This design was run with a modified .lib file in place of the original IHP SG13G2 PDK's. Gate delays, capacitances and power were changed (see the excerpt below), so these are not the results of the original IHP SG13G2. The PDK's .lef, .gds and wire RC files are unchanged.

### config.mk
export PLATFORM = ihp-sg13g2
export DESIGN_NAME = rom_page_ctrl
export DESIGN_NICKNAME = d
export VERILOG_FILES = /design/src/rtl/rom_pkg.sv /design/src/rtl/page_counter.sv /design/src/rtl/rom_page_ctrl.sv
export SDC_FILE = /design/constraint.sdc
export NUM_CORES = 1
export LEC_CHECK = 0
export CORE_MARGIN = 22
export CORE_UTILIZATION = 62
export DETAILED_ROUTE_END_ITERATION = 12
export DONT_BUFFER_PORTS = 1
export LIB_FILES = /design/modified/sg13g2_stdcell_typ_1p20V_25C.lib
export PLACE_DENSITY = 0.81
export SETUP_SLACK_MARGIN = 0.1
export SLEW_MARGIN = 20
export SYNTH_ARGS = -nofsm -noshare
export SYNTH_HDL_FRONTEND = slang
export SYNTH_SLANG_ARGS = --single-unit
### constraint.sdc
create_clock -name CLK -period 1.35 [get_ports CLK]
set_input_delay 0.0675 -clock CLK [delete_from_list [all_inputs] [get_ports CLK]]
set_output_delay 0.0675 -clock CLK [all_outputs]
set_load 0.005 [all_outputs]
### src/rtl/rom_pkg.sv
// rom_pkg: shared definitions for the i4001 ROM programmer page/column controller.
//   - mode encoding constants for the 2-bit mode input (3 behaves as run)
//   - load FSM state encoding
//   - default page geometry
package rom_pkg;

    localparam logic [1:0] MODE_INPUT = 2'd0;
    localparam logic [1:0] MODE_RUN   = 2'd1;
    localparam logic [1:0] MODE_DEBUG = 2'd2;

    // StVerifyRd/StVerifyCmp are only reachable when write-verify is built in.
    typedef enum logic [1:0] {
        StIdle,
        StWrite,
        StVerifyRd,
        StVerifyCmp
    } load_state_e;

    localparam int unsigned DEF_DATA_W        = 16;
    localparam int unsigned DEF_COLS_PER_PAGE = 32;
    localparam int unsigned DEF_NUM_PAGES     = 64;
    localparam int unsigned DEF_PAGE_W        = 8;

    // Any non-input mode drives the scan pointer.
    function automatic logic is_scan_mode(input logic [1:0] m);
        return m != MODE_INPUT;
    endfunction

endpackage

### src/rtl/page_counter.sv
// page_counter: wrapping up/down page register for the debug/run page selection.
// Ports:
//   CLK, RESET  - system clock, synchronous active-high reset
//   en_i        - pulses are honoured only while high
//   up_i/down_i - one-cycle step pulses; both together cancel
//   count_o     - current page
//   changed_o   - high in the cycle whose edge will change the page
module page_counter
#(
    parameter  int unsigned NUM_PAGES = 64,
    localparam int unsigned PG_W      = $clog2(NUM_PAGES)
) (
    input  logic            CLK,
    input  logic            RESET,
    input  logic            en_i,
    input  logic            up_i,
    input  logic            down_i,
    output logic [PG_W-1:0] count_o,
    output logic            changed_o
);

    logic [PG_W-1:0] cnt_q;

    assign changed_o = en_i & (up_i ^ down_i);
    assign count_o   = cnt_q;

    // NUM_PAGES is a power of two, so plain modular arithmetic gives the wrap.
    always_ff @(posedge CLK) begin
        if (RESET) begin
            cnt_q <= '0;
        end else if (changed_o) begin
            cnt_q <= up_i ? cnt_q + PG_W'(1) : cnt_q - PG_W'(1);
        end
    end

endmodule

### src/rtl/rom_page_ctrl.sv
// rom_page_ctrl: page/column controller for the i4001 ROM programmer.
// Input mode writes loaded words sequentially into the ROM; run/debug modes scan the
// selected page column by column into the dot-matrix path.
// Ports:
//   CLK, RESET            - system clock, synchronous active-high reset
//   mode                  - 0 input, 1 run, 2 debug, 3 as run
//   load_stb/load_ready   - load handshake, din is the word to write
//   page_up/page_down     - page step pulses (scan modes only)
//   rom_addr/we/wdata     - ROM write/read port, rom_rdata valid one cycle after address
//   disp_col/data/valid   - matrix column output
//   page                  - page number for the 7-segment display
//   load_done, err        - sticky: last word written / verify mismatch
// Build option: define ROM_PAGE_CTRL_VERIFY_EN to read back and compare each written word.
module rom_page_ctrl
    import rom_pkg::*;
#(
    parameter  int unsigned DATA_W        = DEF_DATA_W,
    parameter  int unsigned COLS_PER_PAGE = DEF_COLS_PER_PAGE,
    parameter  int unsigned NUM_PAGES     = DEF_NUM_PAGES,
    parameter  int unsigned PAGE_W        = DEF_PAGE_W,
    localparam int unsigned ADDR_W        = $clog2(NUM_PAGES * COLS_PER_PAGE),
    localparam int unsigned COL_W         = $clog2(COLS_PER_PAGE),
    localparam int unsigned PG_W          = $clog2(NUM_PAGES)
) (
    input  logic              CLK,
    input  logic              RESET,
    input  logic [1:0]        mode,
    input  logic              load_stb,
    output logic              load_ready,
    input  logic [DATA_W-1:0] din,
    input  logic              page_up,
    input  logic              page_down,
    output logic [ADDR_W-1:0] rom_addr,
    output logic              rom_we,
    output logic [DATA_W-1:0] rom_wdata,
    input  logic [DATA_W-1:0] rom_rdata,
    output logic [COL_W-1:0]  disp_col,
    output logic [DATA_W-1:0] disp_data,
    output logic              disp_valid,
    output logic [PAGE_W-1:0] page,
    output logic              load_done,
    output logic              err
);

    load_state_e       state_q;
    logic [ADDR_W-1:0] wr_ptr_q;
    logic [DATA_W-1:0] din_q;
    logic              rom_we_q, load_ready_q, load_done_q;
    logic [COL_W-1:0]  scan_col_q, col_dly_q;
    logic [1:0]        mode_q;
    logic              valid_q;
    logic [PG_W-1:0]   dbg_page;
    logic              page_chg, pc_en, scan, mode_chg;
`ifdef ROM_PAGE_CTRL_VERIFY_EN
    logic [ADDR_W-1:0] wr_addr_q;
    logic              err_q;
`endif

    // Behaviour follows the registered mode; a differing input mode marks a change edge.
    assign scan     = is_scan_mode(mode_q);
    assign mode_chg = (mode != mode_q);
    assign pc_en    = scan & ~mode_chg;

    page_counter #(
        .NUM_PAGES (NUM_PAGES)
    ) u_page_counter (
        .CLK       (CLK),
        .RESET     (RESET),
        .en_i      (pc_en),
        .up_i      (page_up),
        .down_i    (page_down),
        .count_o   (dbg_page),
        .changed_o (page_chg)
    );

    // Load FSM with registered handshake/write-enable outputs.
    always_ff @(posedge CLK) begin
        if (RESET) begin
            state_q      <= StIdle;
            wr_ptr_q     <= '0;
            din_q        <= '0;
            rom_we_q     <= 1'b0;
            load_ready_q <= 1'b1;
            load_done_q  <= 1'b0;
`ifdef ROM_PAGE_CTRL_VERIFY_EN
            wr_addr_q    <= '0;
            err_q        <= 1'b0;
`endif
        end else begin
            unique case (state_q)
                StIdle: begin
                    if (!scan && !mode_chg && load_stb) begin
                        din_q        <= din;
                        state_q      <= StWrite;
                        rom_we_q     <= 1'b1;
                        load_ready_q <= 1'b0;
`ifdef ROM_PAGE_CTRL_VERIFY_EN
                        wr_addr_q    <= wr_ptr_q;
`endif
                    end
                end
                StWrite: begin
                    // The write itself always completes; only what follows can be aborted.
                    rom_we_q <= 1'b0;
                    wr_ptr_q <= wr_ptr_q + ADDR_W'(1);
                    if (&wr_ptr_q) begin
                        load_done_q <= 1'b1;
                    end
`ifdef ROM_PAGE_CTRL_VERIFY_EN
                    if (mode_chg) begin
                        state_q      <= StIdle;
                        load_ready_q <= 1'b1;
                    end else begin
                        state_q <= StVerifyRd;
                    end
`else
                    state_q      <= StIdle;
                    load_ready_q <= 1'b1;
`endif
                end
`ifdef ROM_PAGE_CTRL_VERIFY_EN
                StVerifyRd: begin
                    if (mode_chg) begin
                        state_q      <= StIdle;
                        load_ready_q <= 1'b1;
                    end else begin
                        state_q <= StVerifyCmp;
                    end
                end
                StVerifyCmp: begin
                    if (!mode_chg && (rom_rdata != din_q)) begin
                        err_q <= 1'b1;
                    end
                    state_q      <= StIdle;
                    load_ready_q <= 1'b1;
                end
`endif
                default: begin
                    state_q      <= StIdle;
                    rom_we_q     <= 1'b0;
                    load_ready_q <= 1'b1;
                end
            endcase
        end
    end

    // Scan pointer and display-valid tracking.
    always_ff @(posedge CLK) begin
        if (RESET) begin
            mode_q     <= MODE_INPUT;
            scan_col_q <= '0;
            col_dly_q  <= '0;
            valid_q    <= 1'b0;
        end else begin
            mode_q    <= mode;
            col_dly_q <= scan_col_q;
            if (mode_chg || page_chg) begin
                // The word in flight belongs to the old page/mode: hide it for one cycle.
                scan_col_q <= '0;
                valid_q    <= 1'b0;
            end else begin
                valid_q <= 1'b1;
                if (scan) begin
                    scan_col_q <= scan_col_q + COL_W'(1);
                end
            end
        end
    end

    always_comb begin
        rom_addr = wr_ptr_q;
        if (scan) begin
            rom_addr = {dbg_page, scan_col_q};
        end
`ifdef ROM_PAGE_CTRL_VERIFY_EN
        else if (state_q == StVerifyRd) begin
            rom_addr = wr_addr_q;
        end
`endif
    end

    always_comb begin
        disp_col  = '0;
        disp_data = '0;
        if (valid_q) begin
            disp_col  = scan ? col_dly_q : wr_ptr_q[COL_W-1:0];
            disp_data = scan ? rom_rdata : din;
        end
    end

    assign page       = scan ? PAGE_W'(dbg_page) : PAGE_W'(wr_ptr_q[ADDR_W-1:COL_W]);
    assign rom_we     = rom_we_q;
    assign rom_wdata  = din_q;
    assign load_ready = load_ready_q;
    assign load_done  = load_done_q;
    assign disp_valid = valid_q;
`ifdef ROM_PAGE_CTRL_VERIFY_EN
    assign err = err_q;
`else
    assign err = 1'b0;
`endif

endmodule
### ihp-sg13g2_excerpts/config.mk
# From ihp-sg13g2/config.mk (excerpt)
# The design's config.mk overrides what is set with ?=.
export DONT_USE_CELLS += \
sg13g2_lgcp_1 \
sg13g2_sighold \
sg13g2_slgcp_1 \
sg13g2_dfrbp_2
export IO_PLACER_V ?= Metal2
export IO_PLACER_H ?= Metal3
export CORE_MARGIN ?= 17.5
export PLACE_DENSITY ?= 0.65
export MIN_ROUTING_LAYER    ?= Metal2
export MAX_ROUTING_LAYER    ?= Metal5
### ihp-sg13g2_excerpts/tech.lef
# From ihp-sg13g2/lef/sg13g2_tech.lef (excerpt)
LAYER Metal2
  TYPE ROUTING ;
  DIRECTION VERTICAL ;
  PITCH 0.48 ;
  WIDTH 0.20 ;
END Metal2
LAYER Metal3
  TYPE ROUTING ;
  DIRECTION HORIZONTAL ;
  PITCH 0.42 ;
  WIDTH 0.20 ;
END Metal3
LAYER Metal4
  TYPE ROUTING ;
  DIRECTION VERTICAL ;
  PITCH 0.48 ;
  WIDTH 0.20 ;
END Metal4
LAYER Metal5
  TYPE ROUTING ;
  DIRECTION HORIZONTAL ;
  PITCH 0.42 ;
  WIDTH 0.20 ;
END Metal5
# From ihp-sg13g2/lef/sg13g2_stdcell.lef (excerpt)
SITE CoreSite
  CLASS CORE ;
  SIZE 0.48 BY 3.78 ;
END CoreSite
### ihp-sg13g2_excerpts/setRC.tcl
# From ihp-sg13g2/setRC.tcl (excerpt)
# kohm/um and pF/um, for estimates until the routed wires are extracted.
set_layer_rc -layer Metal2 -resistance 2.53519E-03 -capacitance 1.69121E-04
set_layer_rc -layer Metal3 -resistance 1.54329E-03 -capacitance 1.82832E-04
set_layer_rc -layer Metal4 -resistance 6.31424E-04 -capacitance 1.66454E-04
set_layer_rc -layer Metal5 -resistance 6.84051E-04 -capacitance 8.57431E-05
set_wire_rc -signal -resistance 2.07259E-03 -capacitance 1.73072E-04
set_wire_rc -clock -resistance 2.48603E-03 -capacitance 1.44812E-04
### ihp-sg13g2_excerpts/modified/cells.lib
/* modified .lib (not the original values) */
/* Excerpt of the modified library that the flow read. Cells: for some kinds of gate, the type with
   the most instances after synthesis of the first run. Some cells of the worst setup path after
   synthesis of the first run are included. Some of that path's arcs have their delay table, with
   only the index points near the path's slews and loads. The other tables are samples, cut to their
   first index points. Everything else is left out. */
/* /design/modified/sg13g2_stdcell_typ_1p20V_25C.lib (modified) */
library (sg13g2_stdcell_typ_1p20V_25C) {
  delay_model : table_lookup;
  capacitive_load_unit (1,pf);
  leakage_power_unit : "1pW";
  time_unit : "1ns";
  voltage_unit : "1V";
  nom_voltage : 1.2;
  power_lut_template (POWER_7x7ds1) {
    variable_1 : input_transition_time;
    variable_2 : total_output_net_capacitance;
  }
  lu_table_template (TIMING_DELAY_7x7ds1) {
    variable_1 : input_net_transition;
    variable_2 : total_output_net_capacitance;
  }
  power_lut_template (passive_POWER_7x1ds1) {
    variable_1 : input_transition_time;
  }
  cell (sg13g2_a21oi_1) {
    area : 9.072;
    cell_leakage_power : 43.5013;
    pin (Y) {
      direction : "output";
      function : "!((A1*A2)+B1)";
      timing () {
        related_pin : "A2";
        timing_sense : negative_unate;
        timing_type : combinational;
        cell_rise (TIMING_DELAY_7x7ds1) {
          index_1 ("0.0186, 0.0966");
          index_2 ("0.001, 0.0234, 0.039");
          values ( \
            "0.0648357, 0.220012, 0.326622", \
            "0.0980869, 0.259172, 0.365947" \
          );
        }
      }
      internal_power () {
        related_pin : "B1";
        rise_power (POWER_7x7ds1) {
          index_1 ("0.0186, 0.0966");
          index_2 ("0.001, 0.0234, 0.039");
          values ( \
            "0.00275597, 0.00330585, 0.00325512", \
            "0.00268293, 0.00300001, 0.00305904" \
          );
        }
      }
    }
    pin (A1) {
      direction : "input";
      capacitance : 0.00343587;
    }
    pin (A2) {
      direction : "input";
      capacitance : 0.00347642;
    }
    pin (B1) {
      direction : "input";
      capacitance : 0.00328125;
    }
  }
  cell (sg13g2_and2_1) {
    area : 9.072;
    cell_leakage_power : 57.7962;
    pin (X) {
      direction : "output";
      function : "(A*B)";
    }
    pin (A) {
      direction : "input";
      capacitance : 0.00254256;
    }
    pin (B) {
      direction : "input";
      capacitance : 0.00253612;
    }
  }
  cell (sg13g2_and4_1) {
    area : 14.5152;
    pin (X) {
      direction : "output";
      function : "(A*B*C*D)";
      timing () {
        related_pin : "A";
        timing_sense : positive_unate;
        timing_type : combinational;
        cell_rise (TIMING_DELAY_7x7ds1) {
          index_1 ("0.0966, 0.174");
          index_2 ("0.001, 0.0234");
          values ( \
            "0.165439, 0.261525", \
            "0.193689, 0.290829" \
          );
        }
      }
    }
    pin (A) {
      direction : "input";
      capacitance : 0.00236977;
    }
    pin (B) {
      direction : "input";
      capacitance : 0.00249579;
    }
    pin (C) {
      direction : "input";
      capacitance : 0.00249119;
    }
    pin (D) {
      direction : "input";
      capacitance : 0.00249915;
    }
  }
  cell (sg13g2_buf_1) {
    area : 7.2576;
    cell_leakage_power : 50.7458;
    pin (X) {
      direction : "output";
      function : "A";
    }
    pin (A) {
      direction : "input";
      capacitance : 0.00305558;
    }
  }
  cell (sg13g2_buf_4) {
    area : 14.5152;
    pin (X) {
      direction : "output";
      function : "A";
      timing () {
        related_pin : "A";
        timing_sense : positive_unate;
        timing_type : combinational;
        cell_rise (TIMING_DELAY_7x7ds1) {
          index_1 ("0.0186, 0.0966, 0.174");
          index_2 ("0.001, 0.0936, 0.156");
          values ( \
            "0.0510211, 0.10546, 0.137156", \
            "0.0810446, 0.136335, 0.167866", \
            "0.10229, 0.15936, 0.19077" \
          );
        }
      }
    }
    pin (A) {
      direction : "input";
      capacitance : 0.0049979;
    }
  }
  cell (sg13g2_dfrbpq_1) {
    area : 48.9888;
    cell_leakage_power : 377.782;
    pin (Q) {
      direction : "output";
      function : "IQ";
      timing () {
        related_pin : "CLK";
        timing_sense : non_unate;
        timing_type : rising_edge;
        cell_rise (TIMING_DELAY_7x7ds1) {
          index_1 ("0.0186, 0.0966");
          index_2 ("0.0234, 0.039, 0.0648");
          values ( \
            "0.237065, 0.283413, 0.360314", \
            "0.277881, 0.324353, 0.400871" \
          );
        }
      }
    }
    pin (CLK) {
      direction : "input";
      capacitance : 0.00315744;
      internal_power () {
        rise_power (passive_POWER_7x1ds1) {
          index_1 ("0.0186, 0.0966, 0.174");
          values ( \
            "0.0144713, 0.0139653, 0.0139998" \
          );
        }
      }
    }
    pin (D) {
      direction : "input";
      capacitance : 0.00161837;
    }
    pin (RESET_B) {
      direction : "input";
      capacitance : 0.00579879;
    }
    ff (IQ,IQN) {
      clear : "RESET_B'";
      clocked_on : "CLK";
      next_state : "D";
    }
  }
  cell (sg13g2_inv_1) {
    area : 5.4432;
    cell_leakage_power : 28.3514;
    pin (Y) {
      direction : "output";
      function : "!(A)";
      timing () {
        related_pin : "A";
        timing_sense : negative_unate;
        timing_type : combinational;
        cell_rise (TIMING_DELAY_7x7ds1) {
          index_1 ("0.0186, 0.0966, 0.174");
          index_2 ("0.001, 0.0234");
          values ( \
            "0.0178913, 0.0738603", \
            "0.0346551, 0.11082", \
            "0.0430296, 0.140096" \
          );
        }
      }
    }
    pin (A) {
      direction : "input";
      capacitance : 0.00324022;
    }
  }
  cell (sg13g2_mux2_1) {
    area : 18.144;
    cell_leakage_power : 135.486;
    pin (X) {
      direction : "output";
      function : "(!S*A0)+(S*A1)";
      timing () {
        related_pin : "A0";
        timing_sense : positive_unate;
        timing_type : combinational;
        cell_rise (TIMING_DELAY_7x7ds1) {
          index_1 ("0.0186, 0.0966, 0.174");
          index_2 ("0.001, 0.0234");
          values ( \
            "0.0777625, 0.147273", \
            "0.112718, 0.182556", \
            "0.136505, 0.207222" \
          );
        }
      }
    }
    pin (A0) {
      direction : "input";
      capacitance : 0.00336447;
    }
    pin (A1) {
      direction : "input";
      capacitance : 0.00349038;
    }
    pin (S) {
      direction : "input";
      capacitance : 0.00611088;
    }
  }
  cell (sg13g2_nand2_1) {
    area : 7.2576;
    cell_leakage_power : 30.0609;
    pin (Y) {
      direction : "output";
      function : "!(A*B)";
      internal_power () {
        related_pin : "B";
        rise_power (POWER_7x7ds1) {
          index_1 ("0.0186, 0.0966, 0.174");
          index_2 ("0.001, 0.0234");
          values ( \
            "0.00316495, 0.00340433", \
            "0.00291743, 0.00318346", \
            "0.00310619, 0.0030834" \
          );
        }
      }
    }
    pin (A) {
      direction : "input";
      capacitance : 0.00279935;
    }
    pin (B) {
      direction : "input";
      capacitance : 0.00288878;
    }
  }
  cell (sg13g2_nand3b_1) {
    area : 12.7008;
    pin (Y) {
      direction : "output";
      function : "!(!A_N*B*C)";
      timing () {
        related_pin : "A_N";
        timing_sense : positive_unate;
        timing_type : combinational;
        cell_fall (TIMING_DELAY_7x7ds1) {
          index_1 ("0.174, 0.3294");
          index_2 ("0.001, 0.0234");
          values ( \
            "0.14493, 0.302253", \
            "0.176747, 0.33388" \
          );
        }
      }
    }
    pin (A_N) {
      direction : "input";
      capacitance : 0.00215588;
    }
    pin (B) {
      direction : "input";
      capacitance : 0.0028839;
    }
    pin (C) {
      direction : "input";
      capacitance : 0.00290014;
    }
  }
  cell (sg13g2_nand4_1) {
    area : 10.8864;
    pin (Y) {
      direction : "output";
      function : "!(A*B*C*D)";
      timing () {
        related_pin : "C";
        timing_sense : negative_unate;
        timing_type : combinational;
        cell_fall (TIMING_DELAY_7x7ds1) {
          index_1 ("0.0186, 0.0966");
          index_2 ("0.001, 0.0234");
          values ( \
            "0.0902763, 0.29311", \
            "0.119518, 0.327296" \
          );
        }
      }
    }
    pin (A) {
      direction : "input";
      capacitance : 0.0027849;
    }
    pin (B) {
      direction : "input";
      capacitance : 0.00292003;
    }
    pin (C) {
      direction : "input";
      capacitance : 0.0029382;
    }
    pin (D) {
      direction : "input";
      capacitance : 0.00290936;
    }
  }
  cell (sg13g2_nor2_1) {
    area : 7.2576;
    cell_leakage_power : 35.6571;
    pin (Y) {
      direction : "output";
      function : "!(A+B)";
      timing () {
        related_pin : "A";
        timing_sense : negative_unate;
        timing_type : combinational;
        cell_rise (TIMING_DELAY_7x7ds1) {
          index_1 ("0.0186, 0.0966, 0.174");
          index_2 ("0.001, 0.0234, 0.039");
          values ( \
            "0.0432063, 0.178105, 0.270577", \
            "0.0675789, 0.210161, 0.302945", \
            "0.080822, 0.238132, 0.332099" \
          );
        }
      }
    }
    pin (A) {
      direction : "input";
      capacitance : 0.00310149;
    }
    pin (B) {
      direction : "input";
      capacitance : 0.00297744;
    }
  }
  cell (sg13g2_o21ai_1) {
    area : 9.072;
    cell_leakage_power : 54.4552;
    pin (Y) {
      direction : "output";
      function : "!((A1+A2)*B1)";
      timing () {
        related_pin : "A1";
        timing_sense : negative_unate;
        timing_type : combinational;
        cell_rise (TIMING_DELAY_7x7ds1) {
          index_1 ("0.0186, 0.0966, 0.174");
          index_2 ("0.001, 0.0234, 0.039");
          values ( \
            "0.0748625, 0.250462, 0.370702", \
            "0.10679, 0.286756, 0.407313", \
            "0.12755, 0.317817, 0.438815" \
          );
        }
      }
    }
    pin (A1) {
      direction : "input";
      capacitance : 0.0043493;
    }
    pin (A2) {
      direction : "input";
      capacitance : 0.00430937;
    }
    pin (B1) {
      direction : "input";
      capacitance : 0.00414042;
    }
  }
  cell (sg13g2_or3_1) {
    area : 12.7008;
    cell_leakage_power : 54.8653;
    pin (X) {
      direction : "output";
      function : "(A+B+C)";
      timing () {
        related_pin : "A";
        timing_sense : positive_unate;
        timing_type : combinational;
        cell_rise (TIMING_DELAY_7x7ds1) {
          index_1 ("0.0186, 0.0966");
          index_2 ("0.001, 0.0234");
          values ( \
            "0.0813411, 0.166568", \
            "0.132857, 0.218581" \
          );
        }
      }
    }
    pin (A) {
      direction : "input";
      capacitance : 0.00350221;
    }
    pin (B) {
      direction : "input";
      capacitance : 0.0034123;
    }
    pin (C) {
      direction : "input";
      capacitance : 0.00324416;
    }
  }
  cell (sg13g2_tiehi) {
    area : 7.2576;
    cell_leakage_power : 22.6458;
    pin (L_HI) {
      direction : "output";
      function : "1";
    }
  }
  cell (sg13g2_xnor2_1) {
    area : 14.5152;
    cell_leakage_power : 85.6975;
    pin (Y) {
      direction : "output";
      function : "!(A^B)";
      timing () {
        related_pin : "A";
        timing_sense : non_unate;
        timing_type : combinational;
        cell_rise (TIMING_DELAY_7x7ds1) {
          index_1 ("0.0186, 0.0966, 0.174");
          index_2 ("0.001, 0.0234");
          values ( \
            "0.0527642, 0.180823", \
            "0.0794797, 0.212026", \
            "0.0960758, 0.238976" \
          );
        }
      }
    }
    pin (A) {
      direction : "input";
      capacitance : 0.00725211;
    }
    pin (B) {
      direction : "input";
      capacitance : 0.00656392;
    }
  }
}
(results with the modified .lib)
Word-level counts from Yosys, hierarchy flattened
Index checks and enable logic that the tools add are counted.
{"block": "totals", "out_inout_bits": 61, "inputBits": 39, "regBits": 49}
{"block": "op_classes", "eq_ne": 1, "reduce_logical": 11, "n_bitwise": 5, "n_mux": 8, "addsub": 4}
{"operator": "$mux W16", "n": 2}
{"operator": "$mux W6", "n": 2}
{"operator": "$reduce_and A12 Y1", "n": 1}
{"operator": "$add A11 B1 Y11 const B", "n": 1}
{"operator": "$mux W11", "n": 1}
{"operator": "$mux W5", "n": 2}
{"operator": "$add A6 B1 Y6 const B", "n": 1}
{"operator": "$sub A6 B1 Y6 const B", "n": 1}
{"operator": "$add A5 B1 Y5 const B", "n": 1}
{"operator": "$reduce_or A2 Y1", "n": 2}
{"operator": "$and A1 B1 Y1", "n": 2}
{"operator": "$logic_and A1 B1 Y1", "n": 2}
{"operator": "$logic_not A1 Y1", "n": 2}
{"operator": "$logic_not A2 Y1", "n": 1}
{"operator": "$ne A2 B2 Y1", "n": 1}
{"operator": "$not A1 Y1", "n": 2}
{"operator": "$reduce_and A2 Y1", "n": 1}
{"operator": "$reduce_bool A2 Y1", "n": 1}
{"operator": "$logic_or A1 B1 Y1", "n": 1}
{"operator": "$mux W1", "n": 1}
{"operator": "$xor A1 B1 Y1", "n": 1}

Longest topological paths before layout
Gate-level depths: netlist of the first run.
{"block": "depth", "word_depth": 6, "ltp_mapped": 6, "ltp_nobuf": 4}

Hierarchy
Synthesis of the first run repeated with hierarchy kept, for this count alone.
{"block": "hier_totals", "hier_cells": 323, "area_unflattened_um2": 4987.8}
{"mod": "rom_page_ctrl", "cells_per_inst": 283, "area_each_um2": 4329.2, "seq_area_each_um2": 2106.5, "n_inst": 1}
{"mod": "page_counter", "cells_per_inst": 40, "area_each_um2": 658.6, "seq_area_each_um2": 293.9, "n_inst": 1}

Worst setup path after synthesis of the first run
OpenSTA, ideal clock, no wires.
{"block": "synth_timing", "path_kind": "register -> register", "from": "register, netlist name rom_we", "to": "register wr_ptr_q[10]", "t_required_ns": 1.212, "path_stages_with_launch": 6, "period_less_slack_ns": 1.108, "n_path_buf": 1, "t_arrival_ns": 0.970, "slack_ns": 0.242, "path_cell_list": "dfrbpq_1 > and4_1 > buf_4 > nand4_1 > nand3b_1 > a21oi_1"}
{"item": "end signal, assigned", "line": "rom_page_ctrl.sv:105", "text": "wr_ptr_q <= wr_ptr_q + ADDR_W'(1);"}
{"item": "end, declared", "line": "rom_page_ctrl.sv:46", "text": "logic [ADDR_W-1:0] wr_ptr_q;"}

Worst setup path after layout of the first run
{"block": "layout_timing", "from": "register wr_ptr_q[1]", "to": "register wr_ptr_q[10]"}
{"block": "layout_via", "elab_chain_len": 1}
{"item": "$add A11 B1 Y11", "line": "rom_page_ctrl.sv:105"}
No other way between the ends.
A chain may end at the register's enable or synchronous reset.

Cells and area after synthesis of the first run, for the excerpt's cell types
{"lib_cell": "nand2_1", "n": 84, "area_um2": 609.6}
{"lib_cell": "dfrbpq_1", "n": 49, "area_um2": 2400.5}
{"lib_cell": "a21oi_1", "n": 48, "area_um2": 435.5}
{"lib_cell": "nor2_1", "n": 28, "area_um2": 203.2}
{"lib_cell": "buf_1", "n": 26, "area_um2": 188.7}
{"lib_cell": "o21ai_1", "n": 17, "area_um2": 154.2}
{"lib_cell": "nand4_1", "n": 10, "area_um2": 108.9}
{"lib_cell": "xnor2_1", "n": 9, "area_um2": 130.6}
{"lib_cell": "inv_1", "n": 9, "area_um2": 49.0}
{"lib_cell": "and2_1", "n": 6, "area_um2": 54.4}
{"lib_cell": "mux2_1", "n": 5, "area_um2": 90.7}
{"lib_cell": "or3_1", "n": 4, "area_um2": 50.8}
{"lib_cell": "and4_1", "n": 3, "area_um2": 43.5}
{"lib_cell": "buf_4", "n": 1, "area_um2": 14.5}
{"lib_cell": "nand3b_1", "n": 1, "area_um2": 12.7}
{"lib_cell": "tiehi", "n": 1, "area_um2": 7.3}
{"lib_cell": "other types (15)", "n": 45, "area_um2": 495.2}
{"lib_cell": "all cells", "n": 346, "area_um2": 5049.4}

Cell delays on the worst setup path before layout of the first run
OpenSTA, ideal clock, no wires.
{"block": "synth_launch", "path_kind": "register -> register", "launch_clk_at_ns": 0.0000}
{"lib_cell": "dfrbpq_1", "pins": "CLK to Q", "edge_in_out": "rise to rise", "in_slew_ns": 0.0000, "load_cap_pF": 0.0264, "cell_delay_ns": 0.2364, "t_out_ns": 0.2364}
{"lib_cell": "and4_1", "pins": "A to X", "edge_in_out": "rise to rise", "in_slew_ns": 0.1234, "load_cap_pF": 0.0052, "cell_delay_ns": 0.1933, "t_out_ns": 0.4297}
{"lib_cell": "buf_4", "pins": "A to X", "edge_in_out": "rise to rise", "in_slew_ns": 0.0560, "load_cap_pF": 0.0248, "cell_delay_ns": 0.0795, "t_out_ns": 0.5092}
{"lib_cell": "nand4_1", "pins": "C to Y", "edge_in_out": "rise to fall", "in_slew_ns": 0.0310, "load_cap_pF": 0.0127, "cell_delay_ns": 0.2016, "t_out_ns": 0.7108}
{"lib_cell": "nand3b_1", "pins": "A_N to Y", "edge_in_out": "fall to fall", "in_slew_ns": 0.2086, "load_cap_pF": 0.0034, "cell_delay_ns": 0.1690, "t_out_ns": 0.8798}
{"lib_cell": "a21oi_1", "pins": "A2 to Y", "edge_in_out": "fall to rise", "in_slew_ns": 0.0680, "load_cap_pF": 0.0016, "cell_delay_ns": 0.0902, "t_out_ns": 0.9700}
{"block": "synth_path_end", "t_arrival_ns": 0.9700, "t_required_ns": 1.2124, "slack_ns": 0.2424}

(results with the modified .lib)
==> results of run 1 <==
[path summary, 6_finish.rpt]
kind / start / to / slack [ns] / cells after the start
worst min-delay path: din[2] / rom_wdata[2] / 0.02 / 2
worst max-delay path: wr_ptr_q[1] / wr_ptr_q[10] / 0.17 / 4
worst max register to register: wr_ptr_q[1] / wr_ptr_q[10] / 0.17 / 4
worst min register to register: scan_col_q[4] / col_dly_q[4] / 0.32 / 2
[repair_timing]
item                                    in CTS  in global routing
gates resized for setup                      2                 10
hold endpoints to repair                    39                  0
pin swaps                                    0                  2
cloned                                       0                  0
endpoints found under the setup margin       3                 17
hold buffers                                 3                  0
[state kept, by name (all words and copies together), names as in the netlist]
signal,count
u_page_counter.count_o,6
load_done,1
load_ready,1
wr_ptr_q,11
rom_we,1
scan_col_q,5
col_dly_q,5
disp_valid,1
mode_q,2
rom_wdata,16
[metal layers]
metal	track usage, %	part of all wire [%]	vias up
Metal2	19.8	52	1096
Metal5	0	0	-
Metal4	0	1.6	0
Metal3	13.0	47	27
Metal1	-	-	1274
[cell usage in the layout (no fill, tap or decap), types with 2 or more instances in the layout]
cell            n
nand4_1        10
xor2_1          8
nor2_1         28
a21oi_1        43
dfrbpq_2        3
nor4_1          2
nand2_1        84
a21oi_2         5
nor2b_1         6
a221oi_1        2
nand2b_1        5
tiehi          49
buf_2           4
or3_1           4
inv_1          16
and4_1          2
buf_4           9
buf_1          29
a22oi_1         3
dlygate4sd3_1   3
nand3_1         4
dfrbpq_1       46
mux2_1          5
o21ai_1        17
xnor2_1         9
nor3_1          3
tielo           3
and3_1          3
and2_1          6
a21o_1          2
[power by group]
part	total (µW)	internal, µW	switching [µW]
logic	297	126	171
registers	2680	2650	33.6
clock network	704	346	358
[cells by family after synthesis]
group,after synthesis,synth area share [%]
other,2,0.287
AO/OA/AOI/OAI,72,13.4
multiplexers,5,1.80
AND/OR/NAND/NOR,162,26.6
buffers and inverters,39,5.53
flip-flops,49,47.5
XOR/XNOR,17,4.89
[critical path: cells and delay by family, from the launching register on]
kind / cells / cell delay [ns]
flip-flops: 1 / 0.24
AO/OA/AOI/OAI: 1 / 0.11
AND/OR/NAND/NOR: 3 / 0.70
[stage by stage]
stage / total power (µW) / setup WS [ns] / utilization [%] / cell area [µm²] / instances
floorplan: 2930 / 0.242 / - / 5410 / 396
global placement: 2970 / 0.229 / 68.9 / 5380 / 393
detailed placement: 2970 / 0.177 / 68.9 / 5380 / 393
CTS: 3680 / 0.110 / 71.8 / 5600 / 412
global route: 3770 / 0.0947 / 72.8 / 5680 / 418
finish: 3680 / 0.169 / 72.8 / 5680 / 418
[final cells by class]
cell class	instances	area, µm²
Clock inverter	7	38.1
Tie cell	52	377
Inverter	9	49.0
Clock buffer	9	131
Timing Repair Buffer	36	296
Fill cell	361	2120
Multi-Input combinational cell	256	2380
Sequential cell	49	2410
==> run metrics, run 1 <==
vias=between 2k and 2.5k; die width=~130 µm; die height=about 130 µm; cell taking the most area after synthesis=dfrbpq_1; ranking of synthesized cells by area=dfrbpq_1 (48%), nand2_1 (12%), a21oi_1 (8.6%), nor2_1 (4.0%), buf_1 (3.7%); first-pass GRT wire length=15500 µm; synthesized instance count=between 300 and 400; Area Growth Syn to Fin=12.5%; final hold violation count=0; routed len/inst=25.6 µm; Initial Util=about 65%; Slew Limit Fails=0; Sink Count=between 40 and 50; Worst-path clk slew=0.04 ns; top cells by count, synth=nand2_1 (84), dfrbpq_1 (49), a21oi_1 (48); worst hold path class=primary input to register; vias per inst=about 5.7; Worst EP required=1.38 ns; # Max-Cap Violations=0; slowest stage cell, crit path=and4_2; Largest stage delay, worst path=roughly 0.27 ns; H-tree levels=3; Slew @ Worst Pin=between 0.3 and 0.4 ns; #FFs+latches synth=49; CTS tree=done; TritonRoute pass-1 iters=4; n_diodes=0; ratio of final minimum period to clock period=around 87%; post-synthesis area per instance=roughly 15 µm²; GRT Overall Usage=~8%; netlist area before placement=between 5000 and 6000 µm²; wl on Metal2=approximately 5500 µm; detailed-route DRC error count=0; HPWL after detailed placement=8400 µm; Crit. End Element=register; max-fanout violation count=0; Max VDD drop=6.40 mV; Layout Skew=about 0.0045 ns; Worst-Skew Late Latency=around 0.17 ns; cell with the most instances after synthesis=nand2_1; Synth cell types=31; layout cell share with drive strength beyond 1=under 10%; remaining antenna violation count=0; yosys warns=1; relative slew slack=87.0%; maximum clock frequency=847 MHz; Root Buffer=buf_4; Main synth FF type=dfrbpq_1; post-synthesis sequential area ratio=between 40% and 50%; Critical Path AT=between 1 and 1.5 ns; CTS Buf Count=9; initial DRC count=171; Final nets=~450; initial antenna violation count=0; tap cells=0; critical path type=register to register; Worst Path Max Fanout=4; port bufs=0; Core Rows=23; Critical Path Start Type=register; CP Cell Sequence=and4_2, nand4_1, nand3b_1, a21oi_1; min Tclk post-route=1.18 ns; Setup Viol. Count Final=0; die area=18000 µm²; Hold WS=approximately 0.021 ns; P_leak=about 0.07 µW; CTS Buffer Depth=2; vias in the first global route=roughly 2.3k; largest net degree at the start of global routing=40; run status=finished clean; Final TNS setup=0 ns; WL final=approximately 11000 µm; CORE AREA=approximately 7800 µm²; I/O pin total=100; pwr dens=around 650 nW/µm²; grt ovf=0; Metal4 Wirelength=170 µm; post-CTS setup buffer count=0; routed length on Metal3=4980 µm; Placer Congestion=0.578; area share of the largest cell type after synthesis=47.5%; RSZ-0062 raised after global routing=yes
Note: power is estimated with default switching activity, not from simulation.
==> inputs of run 2 (changes only) <==
--- a/config.mk
+++ b/config.mk
@@ -15,4 +15,5 @@
 export SLEW_MARGIN = 20
 export SYNTH_ARGS = -nofsm -noshare
 export SYNTH_HDL_FRONTEND = slang
+export SYNTH_HIERARCHICAL = 1
 export SYNTH_SLANG_ARGS = --single-unit
(results with the modified .lib)
==> run metrics, run 2 <==
Layout Skew=0.00244 ns (was 0.00450 ns); HPWL after detailed placement=7600 µm (was 8400 µm); TritonRoute pass-1 iters=4 (unchanged); ranking of synthesized cells by area=dfrbpq_1 (48%), nand2_1 (11%), a21oi_1 (5.8%), xnor2_1 (4.7%), nor2_1 (4.1%) (was dfrbpq_1 (48%), nand2_1 (12%), a21oi_1 (8.6%), nor2_1 (4.0%), buf_1 (3.7%)); top cells by count, synth=nand2_1 (76), dfrbpq_1 (49), a21oi_1 (32) (was nand2_1 (84), dfrbpq_1 (49), a21oi_1 (48)); Slew @ Worst Pin=0.212 ns (was 0.326 ns); first-pass GRT wire length=14300 µm (was 15500 µm); yosys warns=4 (was 1); post-synthesis area per instance=15.4 µm² (was 14.6 µm²); detailed-route DRC error count=0 (unchanged); commonest non-fill, non-tap cell in the layout=nand2_1 (unchanged); Max VDD drop=12.8 mV (was 6.40 mV); initial DRC count=95 (was 171); Flop pwr share=73.8% (was 72.8%); PnR worst setup slack=0.156 ns (was 0.169 ns); Setup Viol. Count Final=0 (unchanged); Worst-Skew Late Latency=0.17 ns (about the same); vias per inst=5.47 (was 5.73); fillcell total=366 (was 361); layout cell share with drive strength beyond 1=11.2% (was 5.50%); # Max-Cap Violations=0 (unchanged); grt ovf=0 (unchanged); port bufs=0 (unchanged); P_int=3050 µW (was 3120 µW); proportion of synthesized area in mux cells=1.82% (was 1.80%); max reg flops=16 (unchanged); min Tclk post-route=1.19 ns (was 1.18 ns); relative slew slack=91.5% (was 87.0%); remaining antenna violation count=0 (unchanged); Place WS=0.141 ns (was 0.177 ns); Net Sw Power=508 µW (was 562 µW); Synth cell types=28 (was 31); simple-gate share of the synthesized area=26.1% (was 26.6%); die area=17900 µm² (was 18000 µm²); H-tree levels=3 (unchanged); die width=134 µm (about the same); Core Rows=23 (unchanged); worst hold path class=primary input to register (unchanged); WL final=10100 µm (was 10700 µm); Worst EP required=1.38 ns (about the same); Post-Layout Cell Count=401 (was 418); Net Sw Frac=14.3% (was 15.3%); n_diodes=0 (unchanged); RSZ-0062 raised after global routing=no (was yes); Critical Path AT=1.22 ns (about the same); Area Growth Syn to Fin=12.8% (was 12.5%); CORE AREA=7760 µm² (was 7800 µm²); Initial Util=64.3% (was 64.7%); Final TNS setup=0 ns (unchanged); ratio of final minimum period to clock period=88.5% (was 87.4%); cell with the most instances after synthesis=nand2_1 (unchanged); XOR/XNOR Fraction of Synth Area=6.11% (was 4.89%); max-fanout violation count=0 (unchanged); CTS Buffer Depth=2 (unchanged); critical path type=register to register (unchanged); Crit. End Element=register (unchanged); routed len/inst=25.2 µm (was 25.6 µm); Worst Path Max Fanout=6 (was 4); netlist area before placement=4990 µm² (was 5050 µm²); Root Buffer=buf_4 (unchanged); vias=2195 (was 2397); Sink Count=49 (unchanged); I/O pin total=100 (unchanged); Placer Congestion=0.546 (was 0.578); run status=finished clean (unchanged); cell taking the most area after synthesis=dfrbpq_1 (unchanged); vias in the first global route=2036 (was 2336); Comb pwr share=6.3% (was 8.1%); Tot Pwr=3560 µW (was 3680 µW); Main synth FF type=dfrbpq_1 (unchanged); initial antenna violation count=0 (unchanged); P_leak=0.0703 µW (about the same); area share of the largest cell type after synthesis=48.1% (was 47.5%); maximum clock frequency=837 MHz (was 847 MHz); most frequent cells in the layout=nand2_1 (76), dfrbpq_1 (49), tiehi (49), a21oi_1 (32) (was nand2_1 (84), tiehi (49), dfrbpq_1 (46), a21oi_1 (43), buf_1 (29)); CTS tree=done (unchanged); die height=134 µm (about the same); pwr dens=632 nW/µm² (was 648 nW/µm²); Slew Limit Fails=0 (unchanged); Worst-path clk slew=0.04 ns (about the same); #FFs+latches synth=49 (unchanged); tap cells=0 (unchanged); Final nets=435 (was 452); post-synthesis sequential area ratio=48.1% (was 47.5%); largest net degree at the start of global routing=42 (was 40); Critical Path Start Type=register (unchanged); GRT Overall Usage=7.43% (was 7.98%); placed insts=367 (was 393); final hold violation count=0 (unchanged); synthesized instance count=323 (was 346); CTS Buf Count=9 (unchanged); main combinational cell family by area after synthesis=simple AND/OR/NAND/NOR gates (unchanged); post-synthesis compound-gate area fraction=11.1% (was 13.4%); Clk pwr share=19.9% (was 19.1%)
==> run 2: cell families after synthesis <==
group	Yosys count
muxes	5
and+or+nand+nor	152
other	3
DFF	49
AOI/OAI and AO/OA	55
xor gates and xnor gates	21
buffers and inverters	38
==> run 2: power groups by stage <==
stage	registers, µW	logic, µW	clock network (µW)
CTS	2620	199	729
global placement	2650	172	0
detailed placement	2650	175	0
finish	2620	224	710
global route	2620	246	777
floorplan	2650	163	0
==> run 2: worst paths after layout <==
| check | from | cells past startpoint | to | slack (ns) |
|---|---|---|---|---|
| hold / removal | din[13] | 2 | rom_wdata[13] | 0.01 |
| hold reg to reg | scan_col_q[4] | 2 | col_dly_q[4] | 0.34 |
| setup / recovery | mode_q[0] | 7 | u_page_counter/count_o[4] | 0.16 |
| setup reg to reg | mode_q[0] | 7 | u_page_counter/count_o[4] | 0.16 |
==> run 2: per-layer routing <==
metal	wire length, µm	share of wire [%]	up-vias	track usage, %
Metal5	0	0	-	0
Metal2	5550	55	970	20.1
Metal4	239	2.4	0	0.0266
Metal1	-	-	1180	-
Metal3	4320	43	45	10.8
==> run 2: layout make-up <==
class	count	area, µm²	area share (%)
sequential	49	2400	42.7
multi-input combinational	233	2260	40.1
tie	52	377	6.71
timing repair buffer	38	352	6.26
clock buffer	9	131	2.32
inverter	13	70.8	1.26
clock inverter	7	38.1	0.677
==> run 2: through the flow <==
step	instance area (µm²)	utilization, %	hold slack (ns)
5_1_grt	5630	72.5	0.00132
2_1_floorplan	5340	-	0.127
3_3_place_gp	5260	67.8	0.150
4_1_cts	5480	70.6	0.00252
6_report	5630	72.5	0.0129
3_5_place_dp	5260	67.8	0.159
==> run 2: critical path, stage by stage (launching register included) <==
cell      delay [ns]
dfrbpq_1        0.27
nand2_1         0.12
o21ai_1         0.13
buf_2           0.08
nand2_2         0.06
buf_1           0.10
or3_1           0.20
a21oi_1         0.09
==> run 2: what timing repair did <==
item / CTS / global route
hold endpoints to repair: 41 / 2
pin swaps: 0 / 4
hold buffers: 3 / 2
resized for setup: 1 / 3
setup buffers: 0 / 6
endpoints found under the setup margin: 14 / 30
==> inputs of run 3 (changes only) <==
--- a/config.mk
+++ b/config.mk
@@ -6,11 +6,12 @@
 export NUM_CORES = 1
 export LEC_CHECK = 0
 export CORE_MARGIN = 22
-export CORE_UTILIZATION = 62
+export CORE_UTILIZATION = 64
+export CTS_BUF_LIST = sg13g2_buf_4 sg13g2_buf_8
 export DETAILED_ROUTE_END_ITERATION = 12
 export DONT_BUFFER_PORTS = 1
 export LIB_FILES = /design/modified/sg13g2_stdcell_typ_1p20V_25C.lib
-export PLACE_DENSITY = 0.81
+export PLACE_DENSITY = 0.83
 export SETUP_SLACK_MARGIN = 0.1
 export SLEW_MARGIN = 20
 export SYNTH_ARGS = -nofsm -noshare
(results with the modified .lib)
==> run metrics, run 3 (synthesis results as in run 2) <==
run status=finished, violations left (was finished clean); failing checks=negative hold slack; ratio of final minimum period to clock period=90.0% (was 88.5%); WHS Path Cells=1 (was 2); TritonRoute pass-1 iters=4 (unchanged); CTS Buffer Depth=2 (unchanged); Core Rows=23 (unchanged); P_int=3040 µW (was 3050 µW); first-pass GRT wire length=15100 µm (was 14300 µm); Max VDD drop=5.80 mV (was 12.8 mV); tap cells=0 (unchanged); Worst Path Max Fanout=5 (was 6); GRT Overall Usage=7.74% (was 7.43%); Post-Layout Cell Count=407 (was 401); vias=2208 (was 2195); final hold violation count=27 (was 0); R2R Setup Slk=0.14 ns (was 0.16 ns); min Tclk post-route=1.21 ns (was 1.19 ns); RSZ-0062 raised after global routing=no (unchanged); Root Buffer=buf_4 (unchanged); hold endpoint=rom_wdata[4] (was rom_wdata[13]); fillcell total=343 (was 366); Setup Viol. Count Final=0 (unchanged); Metal4 Wirelength=290 µm (was 239 µm); detailed-route DRC error count=0 (unchanged); Critical Path AT=1.24 ns (was 1.22 ns); # hold bufs at CTS=14 (was 3); Net Sw Power=487 µW (was 508 µW); vias per inst=5.43 (was 5.47); CORE AREA=7640 µm² (was 7760 µm²); Worst-Skew Late Latency=0.17 ns (about the same); I/O pin total=100 (unchanged); WL final=10200 µm (was 10100 µm); Placer Congestion=0.556 (was 0.546); Net Sw Frac=13.8% (was 14.3%); worst hold path startpoint=RESET (was din[13]); r2r endpoint=u_page_counter/count_o[3] (was u_page_counter/count_o[4]); Crit. End Element=register (unchanged); die area=17500 µm² (was 17900 µm²); Flop pwr share=74.4% (was 73.8%); Area Growth Syn to Fin=15.9% (was 12.8%); Final nets=441 (was 435); relative slew slack=90.2% (was 91.5%); critical path type=register to register (unchanged); FF-to-FF path depth=7 (unchanged); worst reg2reg path startpoint=mode_q[1] (was mode_q[0]); Slew @ Worst Pin=0.245 ns (was 0.212 ns); remaining antenna violation count=0 (unchanged); H-tree levels=3 (unchanged); CTS tree=done (unchanged); Final TNS setup=0 ns (unchanged); initial antenna violation count=0 (unchanged); port bufs=0 (unchanged); Hold WS=-0.0463 ns (was 0.0129 ns); Worst-path clk slew=0.04 ns (about the same); die height=132 µm (was 134 µm); Layout Skew=0.00275 ns (was 0.00244 ns); most frequent cells in the layout=nand2_1 (75), tiehi (49), dfrbpq_1 (47), a21oi_1 (27), nor2_1 (27) (was nand2_1 (76), dfrbpq_1 (49), tiehi (49), a21oi_1 (32)); Clk pwr share=19.9% (about the same); Worst EP required=1.38 ns (about the same); Sink Count=49 (unchanged); Comb pwr share=5.7% (was 6.3%); placed insts=368 (was 367); routed length on Metal3=4110 µm (was 4320 µm); vias in the first global route=2216 (was 2036); maximum clock frequency=823 MHz (was 837 MHz); HPWL after detailed placement=7800 µm (was 7600 µm); n_diodes=0 (unchanged); wl on Metal2=5740 µm (was 5550 µm); largest net degree at the start of global routing=46 (was 42); initial DRC count=161 (was 95); die width=132 µm (was 134 µm); pwr dens=611 nW/µm² (was 632 nW/µm²); commonest non-fill, non-tap cell in the layout=nand2_1 (unchanged); routed len/inst=25.0 µm (was 25.2 µm); PnR worst setup slack=0.135 ns (was 0.156 ns); Initial Util=65.3% (was 64.3%); max-fanout violation count=0 (unchanged); worst hold path class=primary input to register (unchanged); max reg flops=16 (unchanged); P_leak=0.0651 µW (was 0.0703 µW); # Max-Cap Violations=0 (unchanged); Slew Limit Fails=0 (unchanged); Place WS=0.116 ns (was 0.141 ns); Critical Path Start Type=register (unchanged); CTS Buf Count=9 (unchanged); layout cell share with drive strength beyond 1=13.5% (was 11.2%); grt ovf=0 (unchanged)
run 3: changes by cell type in the layout (fill, tap and decap cells not counted):
| cell | change |
|---|---|
| or2_1 | +1 |
| dfrbpq_1 | -2 |
| a21oi_2 | +5 |
| buf_8 | -1 |
| buf_2 | +3 |
| a21oi_1 | -5 |
| buf_1 | -6 |
| dlygate4sd3_1 | +9 |
| or2_2 | -1 |
| dfrbpq_2 | +2 |
| nand2_2 | +1 |
| nand2_1 | -1 |
| buf_4 | +1 |
run 3: critical path, cell delays in order (launching register included):
cell and delay, ns:
dfrbpq_1 0.22, buf_1 0.10, nand3_1 0.11, o21ai_1 0.13, nand2_2 0.13, buf_2 0.09
or3_1 0.19, a21oi_1 0.10
run 3: metrics by stage:
| stage | instance area, µm² | util, % | power [µW] |
|---|---|---|---|
| floorplan | 5340 | - | 2810 |
| global placement | 5260 | 68.9 | 2820 |
| detailed placement | 5260 | 68.9 | 2830 |
| CTS | 5680 | 74.3 | 3530 |
| global route | 5780 | 75.7 | 3630 |
| finish | 5780 | 75.7 | 3530 |
run 3: cell type report:
| cell class | count | area, µm² | share of cell area [%] |
|---|---|---|---|
| Sequential cell | 49 | 2400 | 41.6 |
| Multi-Input combinational cell | 233 | 2290 | 39.5 |
| Timing Repair Buffer | 44 | 474 | 8.19 |
| Tie cell | 52 | 377 | 6.53 |
| Clock buffer | 9 | 131 | 2.26 |
| Inverter | 13 | 70.8 | 1.22 |
| Clock inverter | 7 | 38.1 | 0.659 |
run 3: how the worst max path moves through the flow:
stage / slack, ns / start / cells after the start / to
final: 0.14 / mode_q[1] / 7 / u_page_counter/count_o[3]
after floorplan: 0.13 / mode_q[1] / 6 / scan_col_q[0]
after global placement: 0.18 / mode_q[0] / 7 / scan_col_q[2]
after global routing: 0.07 / mode_q[1] / 7 / u_page_counter/count_o[3]
after CTS: 0.10 / mode_q[0] / 7 / scan_col_q[3]
after detailed placement: 0.12 / mode_q[0] / 7 / scan_col_q[2]
run 3: per-layer routing:
layer	GRT usage, %	share of wire, %
Metal5	0	0.42
Metal4	0.295	2.8
Metal3	11.1	40
Metal2	20.8	56
run 3: repair_timing:
item | CTS | global route
gates resized for setup | 0 | 14
setup buffers | 2 | 7
pin swaps | 0 | 7
setup endpoints to repair | 4 | 19
hold endpoints to repair | 41 | 26
run 3: power groups by stage:
stage	sequential [µW]	combinational (µW)	clock (µW)
after CTS	2620	186	721
after detailed placement	2650	176	0
after global routing	2620	222	780
after floorplan	2650	163	0
after global placement	2650	172	0
final	2630	202	703
